$ cat config.mk
export PLATFORM = ihp-sg13g2
export DESIGN_NAME = exec_stage
export DESIGN_NICKNAME = d
export VERILOG_FILES = /design/src/rtl/exec_stage.sv
export SDC_FILE = /design/constraint.sdc
export NUM_CORES = 1
export LEC_CHECK = 0
export ABC_AREA = 1
export BUFFER_PORTS_ARGS = -buffer_cell sg13g2_buf_2
export CORE_ASPECT_RATIO = 0.75
export CORE_UTILIZATION = 35
export DETAILED_ROUTE_END_ITERATION = 10
export HOLD_SLACK_MARGIN = 0.05
export SYNTH_ARGS = -nofsm -noshare
export SYNTH_HDL_FRONTEND = slang
export SYNTH_SLANG_ARGS = --single-unit
export TNS_END_PERCENT = 50
$ cat constraint.sdc
create_clock -name clk -period 1.7 [get_ports clk]
set_input_delay 0.085 -clock clk [delete_from_list [all_inputs] [get_ports clk]]
set_output_delay 0.085 -clock clk [all_outputs]
set_load 0.005 [all_outputs]
$ cat src/rtl/exec_stage.sv
// exec_stage: multicycle execute stage wrapped around an 8x16 register file.
// On start it reads rn then rm through the file's read port, shifts operand B,
// runs one of ADD/CMP/AND/MVN, latches result and {N,V,Z} flags and (except
// for CMP) writes the result back through the file's write port.
// Ports:
//   clk, reset           - rising-edge clock, asynchronous active-high reset
//   start, op, shift     - request and operation fields (sampled in IDLE only)
//   rn, rm, rd           - source A, source B, destination register numbers
//   rf_data_out          - register file read data (combinational on readnum)
//   readnum              - register file read select
//   writenum, write      - register file write select and write enable
//   rf_data_in           - register file write data
//   c_out, status        - latched result and {N,V,Z} flags
//   busy, done           - not-idle indicator and one-cycle completion pulse
// Every output is a flop, so there is no combinational input-to-output path.
module exec_stage #(
    parameter int W = 16
) (
    input  logic         clk,
    input  logic         reset,
    input  logic         start,
    input  logic [1:0]   op,
    input  logic [1:0]   shift,
    input  logic [2:0]   rn,
    input  logic [2:0]   rm,
    input  logic [2:0]   rd,
    input  logic [W-1:0] rf_data_out,
    output logic [2:0]   readnum,
    output logic [2:0]   writenum,
    output logic         write,
    output logic [W-1:0] rf_data_in,
    output logic [W-1:0] c_out,
    output logic [2:0]   status,
    output logic         busy,
    output logic         done
);

    typedef enum logic [2:0] {
        IDLE   = 3'd0,
        LOAD_A = 3'd1,
        LOAD_B = 3'd2,
        EXEC   = 3'd3,
        WRITE  = 3'd4,
        DONE   = 3'd5
    } state_t;

    localparam logic [1:0] OP_ADD = 2'b00;
    localparam logic [1:0] OP_CMP = 2'b01;
    localparam logic [1:0] OP_AND = 2'b10;
    localparam logic [1:0] OP_MVN = 2'b11;

    state_t       state_q, state_d;
    logic [1:0]   op_q, op_d;
    logic [1:0]   shift_q, shift_d;
    logic [2:0]   rn_q, rn_d;
    logic [2:0]   rm_q, rm_d;
    logic [2:0]   rd_q, rd_d;
    logic [W-1:0] a_q, a_d;
    logic [W-1:0] b_q, b_d;
    logic [W-1:0] c_out_q, c_out_d;
    logic [2:0]   status_q, status_d;
    logic [2:0]   readnum_q, readnum_d;
    logic [2:0]   writenum_q, writenum_d;
    logic         write_q, write_d;
    logic [W-1:0] rf_data_in_q, rf_data_in_d;
    logic         busy_q, busy_d;
    logic         done_q, done_d;

    logic [W-1:0] alu_res_s;
    logic         alu_v_s;

    // Operand B pre-shift: LSL1, LSR1 (zero fill) or ASR1 (sign fill).
    function automatic logic [W-1:0] shift_b(input logic [W-1:0] v, input logic [1:0] s);
        logic [W-1:0] r;
        case (s)
            2'b00:   r = v;
            2'b01:   r = {v[W-2:0], 1'b0};
            2'b10:   r = {1'b0, v[W-1:1]};
            2'b11:   r = {v[W-1], v[W-1:1]};
            default: r = v;
        endcase
        return r;
    endfunction

    // ALU on the captured operands; V is signed overflow for ADD/CMP only.
    always_comb begin
        alu_res_s = {W{1'b0}};
        alu_v_s   = 1'b0;
        case (op_q)
            OP_ADD: begin
                alu_res_s = a_q + b_q;
                alu_v_s   = (a_q[W-1] == b_q[W-1]) && (alu_res_s[W-1] != a_q[W-1]);
            end
            OP_CMP: begin
                alu_res_s = a_q - b_q;
                alu_v_s   = (a_q[W-1] != b_q[W-1]) && (alu_res_s[W-1] != a_q[W-1]);
            end
            OP_AND: begin
                alu_res_s = a_q & b_q;
                alu_v_s   = 1'b0;
            end
            OP_MVN: begin
                alu_res_s = ~b_q;
                alu_v_s   = 1'b0;
            end
            default: begin
                alu_res_s = {W{1'b0}};
                alu_v_s   = 1'b0;
            end
        endcase
    end

    // Next-state and next-output decode; outputs are computed from the state
    // being entered so that they are valid for the whole of that state.
    always_comb begin
        state_d      = state_q;
        op_d         = op_q;
        shift_d      = shift_q;
        rn_d         = rn_q;
        rm_d         = rm_q;
        rd_d         = rd_q;
        a_d          = a_q;
        b_d          = b_q;
        c_out_d      = c_out_q;
        status_d     = status_q;
        readnum_d    = 3'd0;
        writenum_d   = 3'd0;
        write_d      = 1'b0;
        rf_data_in_d = {W{1'b0}};
        busy_d       = 1'b1;
        done_d       = 1'b0;

        case (state_q)
            IDLE: begin
                if (start) begin
                    op_d    = op;
                    shift_d = shift;
                    rn_d    = rn;
                    rm_d    = rm;
                    rd_d    = rd;
                    state_d = LOAD_A;
                end else begin
                    state_d = IDLE;
                end
            end
            LOAD_A: begin
                a_d     = rf_data_out;
                state_d = LOAD_B;
            end
            LOAD_B: begin
                b_d     = shift_b(rf_data_out, shift_q);
                state_d = EXEC;
            end
            EXEC: begin
                c_out_d  = alu_res_s;
                status_d = {alu_res_s[W-1], alu_v_s, (alu_res_s == {W{1'b0}})};
                if (op_q == OP_CMP) begin
                    state_d = DONE;
                end else begin
                    state_d = WRITE;
                end
            end
            WRITE:   state_d = DONE;
            DONE:    state_d = IDLE;
            default: state_d = IDLE;
        endcase

        case (state_d)
            IDLE:   busy_d = 1'b0;
            LOAD_A: readnum_d = rn_d;
            LOAD_B: readnum_d = rm_d;
            EXEC:   busy_d = 1'b1;
            WRITE: begin
                write_d      = 1'b1;
                writenum_d   = rd_q;
                rf_data_in_d = c_out_d;
            end
            DONE:    done_d = 1'b1;
            default: busy_d = 1'b0;
        endcase
    end

    // State, latched fields, operands and registered outputs.
    always_ff @(posedge clk or posedge reset) begin
        if (reset) begin
            state_q      <= IDLE;
            op_q         <= 2'd0;
            shift_q      <= 2'd0;
            rn_q         <= 3'd0;
            rm_q         <= 3'd0;
            rd_q         <= 3'd0;
            a_q          <= {W{1'b0}};
            b_q          <= {W{1'b0}};
            c_out_q      <= {W{1'b0}};
            status_q     <= 3'd0;
            readnum_q    <= 3'd0;
            writenum_q   <= 3'd0;
            write_q      <= 1'b0;
            rf_data_in_q <= {W{1'b0}};
            busy_q       <= 1'b0;
            done_q       <= 1'b0;
        end else begin
            state_q      <= state_d;
            op_q         <= op_d;
            shift_q      <= shift_d;
            rn_q         <= rn_d;
            rm_q         <= rm_d;
            rd_q         <= rd_d;
            a_q          <= a_d;
            b_q          <= b_d;
            c_out_q      <= c_out_d;
            status_q     <= status_d;
            readnum_q    <= readnum_d;
            writenum_q   <= writenum_d;
            write_q      <= write_d;
            rf_data_in_q <= rf_data_in_d;
            busy_q       <= busy_d;
            done_q       <= done_d;
        end
    end

    assign readnum    = readnum_q;
    assign writenum   = writenum_q;
    assign write      = write_q;
    assign rf_data_in = rf_data_in_q;
    assign c_out      = c_out_q;
    assign status     = status_q;
    assign busy       = busy_q;
    assign done       = done_q;

endmodule

# --- After elaboration in Yosys (flattened, before gate mapping) ---
# Cells that the tools add are included.
# Widths: inputs -> output; s select.
classes:
  eq_ne: 19
  n_bitwise: 2
  n_addsub: 2
  reduce_logical: 9
  mux: 17
ops:
  columns: ["cell", "n"]
  rows:
  - ["$pmux 16 s4", 2]
  - ["$mux 16", 2]
  - ["$add 16x16->16", 1]
  - ["$and 16x16->16", 1]
  - ["$logic_not 16->1", 1]
  - ["$not 16->16", 1]
  - ["$sub 16x16->16", 1]
  - ["$mux 3", 5]
  - ["$pmux 3 s5", 1]
  - ["$eq 3x2->1 const B", 4]
  - ["$eq 3x3->1 const B", 3]
  - ["$eq 2x2->1 const B", 4]
  - ["$eq 3x1->1 const B", 2]
  - ["$pmux 3 s2", 1]
  - ["$mux 1", 5]
  - ["$reduce_or 5->1", 1]
  - ["$eq 2x1->1 const B", 2]
  - ["$logic_not 2->1", 2]
  - ["$logic_not 3->1", 1]
  - ["$ne 1x1->1", 3]
  - ["$pmux 1 s3", 1]
  - ["$logic_and 1x1->1", 2]
  - ["$reduce_and 2->1", 1]
  - ["$reduce_or 2->1", 1]
  - ["$eq 1x1->1", 1]
word_totals:
  in_bits: 32
  output_inout_bits: 44
  elab_cells: 65
  register_bits: 92

# --- Logic depth before layout (Yosys ltp) ---
depth:
  ltp_word: 6
  ltp_mapped: 29
  mapped_depth_nobuf: 29

# --- Worst setup path before layout ---
# No wires, ideal clock.
synth_timing:
  path_kind: "flip-flop to flip-flop"
  from: "register a_q[0]"
  to: "register status_q[0], in the netlist status[0]"
  arrival_ps: 1681
  path_stages_with_launch: 28
  period_less_slack_ps: 1799
  required_ps: 1582
  slack_ps: -99
  setup_ps: 118
  path_buffers: 0
  path_cell_list: "dfrbpq_1 > nand2_2 > o21ai_1 > nand2_2 > nand2_2 > nand2_2 > nand2_2 > nand2_2 > nand2_2 > nand2_2 > nand2_2 > nand2_2 > nand2_2 > nand2_2 > nand2_2 > nand2_2 > nand2_2 > nand2_2 > nand2_2 > nand2_2 > nand2_2 > nand2_2 > nor2b_1 > nor2_2 > nand3_1 > nor2_1 > nand3_1 > nand2_1"
synth_between:
  elab_chain_cells: 3
  word_cells_on_any_way: 5
  classes_between: "2 x add/sub; 1 x mux; 1 x bitwise; 1 x reduce/logical"
synth_rtl:
  columns: ["element", "line", "text"]
  rows:
  - ["start: declaration", "58", "logic [W-1:0] a_q, a_d;"]
  - ["start signal: assignment", "192", "a_q <= {W{1'b0}};"]
  - ["$sub 16x16->16, or another cell as far along", "95", "alu_res_s = a_q - b_q;"]
  - ["$pmux 16 s4 (*)", "89", "case (op_q)"]
  - ["$logic_not 16->1 (*)", "156", "status_d = {alu_res_s[W-1], alu_v_s, (alu_res_s == {W{1'b0}})};"]
  - ["end signal: assignment", "212", "status_q <= status_d;"]
  - ["end: declaration", "61", "logic [2:0] status_q, status_d;"]
# Mark *: on every way between the ends. The rest lies on a longest branch, timed or not.
# A chain may end at the register's enable or synchronous reset.

# --- Final worst setup path ---
layout_timing:
  from: "register b_q[0]"
  to: "register status_q[0], in the netlist status[0]"
layout_between:
  elab_chain_cells: 3
  word_cells_on_any_way: 6
  classes_between: "2 x add/sub; 1 x mux; 2 x bitwise; 1 x reduce/logical"
layout_rtl:
  columns: ["element", "line", "text"]
  rows:
  - ["start: declaration", "59", "logic [W-1:0] b_q, b_d;"]
  - ["start signal: assignment", "193", "b_q <= {W{1'b0}};"]
  - ["$sub 16x16->16, or another cell as far along", "95", null]
  - ["$pmux 16 s4 (*)", "89", null]
  - ["$logic_not 16->1 (*)", "156", null]
# Marks and branches as above.

==> flow_summary_export.csv <==
group,metric,value,unit
timing,relSlewSlack,86.5,%
finish,area_delta_synth_final,34.6,%
outcome,violations,"max-fanout violations, negative setup slack",
setup_path,critPathKind,"reg2reg",
timing,rsz0062_at_grt,"yes",
logic_synthesis,yosys.area_share.simple,26.7,%
power_and_ir_drop,comb_power_share,44.7,%
power_and_ir_drop,switchingPower,4.00,mW
grt,grt_start_max_net_pins,17,
timing,final_max_slew_viol_count,0,
power_and_ir_drop,intPower,7.62,mW
clock_tree,cts_buffers,17,
timing,worst_pin_slew,338,ps
logic_synthesis,synth_comb_area_leader,"simple AND/OR/NAND/NOR gates",
clock_tree,clk_pin_slew_worst_paths,30,ps
logic_synthesis,ys.flop_type,"dfrbpq_1",
setup_path,cp-end-kind,"register",
route,highest_layer,"Metal5",
timing,drv_fanout,1,
clock_tree,cts.path.max_buffers,2,
route,vias,4927,
clock_tree,tritoncts,"done",
clock_tree,cts_htree_levels,4,
route,drc,0,
logic_synthesis,synth_seq_area_share,48.1,%
finish,multi_input_area,4020,sq um
route,wl_metal2,8.87,mm
logic_synthesis,synth-xor-area-share,1.13,%
placement,port_buffers,75,
route,dr.pass1.iters,4,
logic_synthesis,synth_top_area_share,48.1,%
route,wl_metal3,10.8,mm
finish,drive_gt1_share,19.1,%
timing,max_freq,514,MHz
timing,finalWorstSetupSlack,-244,ps
logic_synthesis,synth_cells,648,
setup_path,startpoint_type,"register",
timing,final-setup-viol-count,15,
die,taps,0,
die,ios,76,
logic_synthesis,ys_warn_count,1,
power_and_ir_drop,seqPwrFrac,37.6,%
clock_tree,clk_latency,300,ps
route,via_per_inst,5.38,
grt,grt_overflow,0,
run,cap_viol_max_count,0,
grt,grt_pass1_wl,32.0,mm
grt,grt_pass1_vias,5318,
setup_path,path_max_fanout,3,
finish,final-seq-area,4320,sq um
clock_tree,clkSinkCount,88,
logic_synthesis,syn-cell-area,8970,sq um
outcome,status,"complete, but fails checks",
power_and_ir_drop,clkPwrFrac,17.8,%
timing,hold_violations,0,
route,routed_wl,20.0,mm
power_and_ir_drop,switching_share,34.4,%
placement,hpwl,15.8,mm
die,die_x,220,microns
finish,fin_nets,942,
setup_path,critPathArrivalTime,2120,ps
power_and_ir_drop,p_leak,886,nW
grt,antenna_found_initial,0,
finish,layout_common_cells,"buf_1, inv_1, nand2_1",
logic_synthesis,muxShareOfSynthArea,1.42,%
timing,period_share,114,%
min_path,hold_path.class,"in2async",
power_and_ir_drop,power_density,963,nW/um^2
die,start_util,35.7,%
logic_synthesis,synth_nets,680,
route,ant_nets,0,
die,coreArea,25100,sq um
placement,post-place-ws,-250,ps
grt,grt_use_total,7.14,%
logic_synthesis,synth-compound-area-share,14.5,%
setup_path,required,1880,ps
placement,gp_congestion,0.476,
logic_synthesis,synth_top_area_cell,"dfrbpq_1",
route,metal4_length,276,microns
timing,min_period,1940,ps
die,chipHeight,174,microns
finish,insertedDiodeCount,0,
logic_synthesis,ys_ff_latch,88,
finish,nFillCells,1515,
die,fp.dieArea,38200,sq um
logic_synthesis,yosys.cell_types.count,26,
power_and_ir_drop,ir_drop,40100,uV
logic_synthesis,postSynthAreaPerCell,13.8,sq um
die,rows,36,
route,drt_iter0_markers,207,
finish,final_common_cell,"buf_1",
clock_tree,cts-root-buf,"buf_8",
logic_synthesis,synthTopCellsByArea,"dfrbpq_1, nand2_1, nor2_1, inv_1, o21ai_1",
timing,clock_skew,6.85,ps
finish,fin_area,12100,sq um
placement,place_area,10500,sq um
route,wl_per_cell,21.8,microns
-- synth_stat cells, types with 5 or more instances --
cell	count
xnor2_1	5
nand2_1	96
a22oi_1	20
inv_1	98
dfrbpq_1	88
nor2b_1	9
nand2b_1	8
mux2_1	7
buf_1	23
a221oi_1	11
nand3_1	45
o21ai_1	55
nor2_1	82
a21oi_1	47
nand2_2	36
-- logic make-up after synthesis --
logic type / after synthesis
XOR/XNOR: 7
AO/OA/AOI/OAI: 133
flip-flops: 88
AND/OR/NAND/NOR: 289
buffers and inverters: 124
multiplexers: 7
-- state kept, by name, indices dropped and copies added (netlist names) --
signal	cells
rm_q	3
status	3
done	1
rf_data_in	16
op_q	2
shift_q	2
rd_q	3
c_out	15
writenum	3
a_q	16
busy	1
write	1
b_q	16
readnum	3
state_q	3
-- power groups by stage --
| stage | Combinational (mW) | Sequential [mW] | Clock [mW] |
|---|---|---|---|
| after floorplan | 2.90 | 4.27 | 0 |
| after global placement | 4.58 | 4.36 | 0 |
| after detailed placement | 4.63 | 4.38 | 0 |
| after CTS | 4.85 | 4.37 | 2.10 |
| after global routing | 5.85 | 4.45 | 2.17 |
| final | 5.19 | 4.37 | 2.07 |
-- worst max-delay path, cell delays in order, from the launching register on --
cell and delay [ps]:
dfrbpq_2 200, nand2_2 60, o21ai_1 150, nand2_2 90, nand2_2 40, nand2_2 60, nand2_2 40, nand2_2 50
nand2_2 40, nand2_2 50, nand2_2 40, nand2_2 50, nand2_2 40, nand2_2 50, nand2_2 50, nand2_2 60
nand2_2 50, nand2_2 60, nand2_2 40, nand2_2 60, buf_1 80, nand3_1 50, nand2_2 80, nor2_1 70
nand3_1 100, nor2_2 60, nand3_1 70, nand2_1 40
-- layout make-up --
class,instances,share of cell area [%]
Clock buffer,17,6.21
Clock inverter,8,0.361
Inverter,98,4.56
Multi-Input combinational cell,436,33.3
Sequential cell,88,35.8
Timing Repair Buffer,269,19.8
-- stage by stage --
stage | instances | TNS [ps] | hold WS [ps] | utilization (%) | power (mW)
final | 916 | -2070 | 72.0 | 48.1 | 11.6
after detailed placement | 836 | -1760 | 262 | 41.7 | 9.00
after global placement | 836 | -1220 | 259 | 41.7 | 8.94
after floorplan | 648 | -286 | 195 | - | 7.17
after global routing | 916 | -4230 | 60.4 | 48.1 | 12.5
after CTS | 905 | -1330 | 62.3 | 47.3 | 11.3
-- path summary, 6_finish.rpt --
kind / start / endpoint / cells past startpoint / slack, ps
setup / recovery: b_q[0] / status[0] / 27 / -240
hold / removal: reset / op_q[1] / 2 / 70
setup reg to reg: b_q[0] / status[0] / 27 / -240
hold reg to reg: rd_q[2] / writenum[2] / 1 / 270
max in group asynchronous: reset / shift_q[0] / 4 / 1090
min in group clk: start / readnum[1] / 3 / 110
-- routing by layer --
layer,vias to the layer above,global-route usage [%]
Metal3,56,14.2
Metal4,2,0
Metal2,2177,14.2
Metal1,2692,-
Metal5,-,0
-- repair_timing --
action	CTS	global route
hold buffers	29	0
endpoints found under the hold margin	44	0
endpoints found under the setup margin	12	18
setup buffers	15	13
gates resized for setup	11	30
pin swaps	7	15
Power figures use the tool's default switching activity.
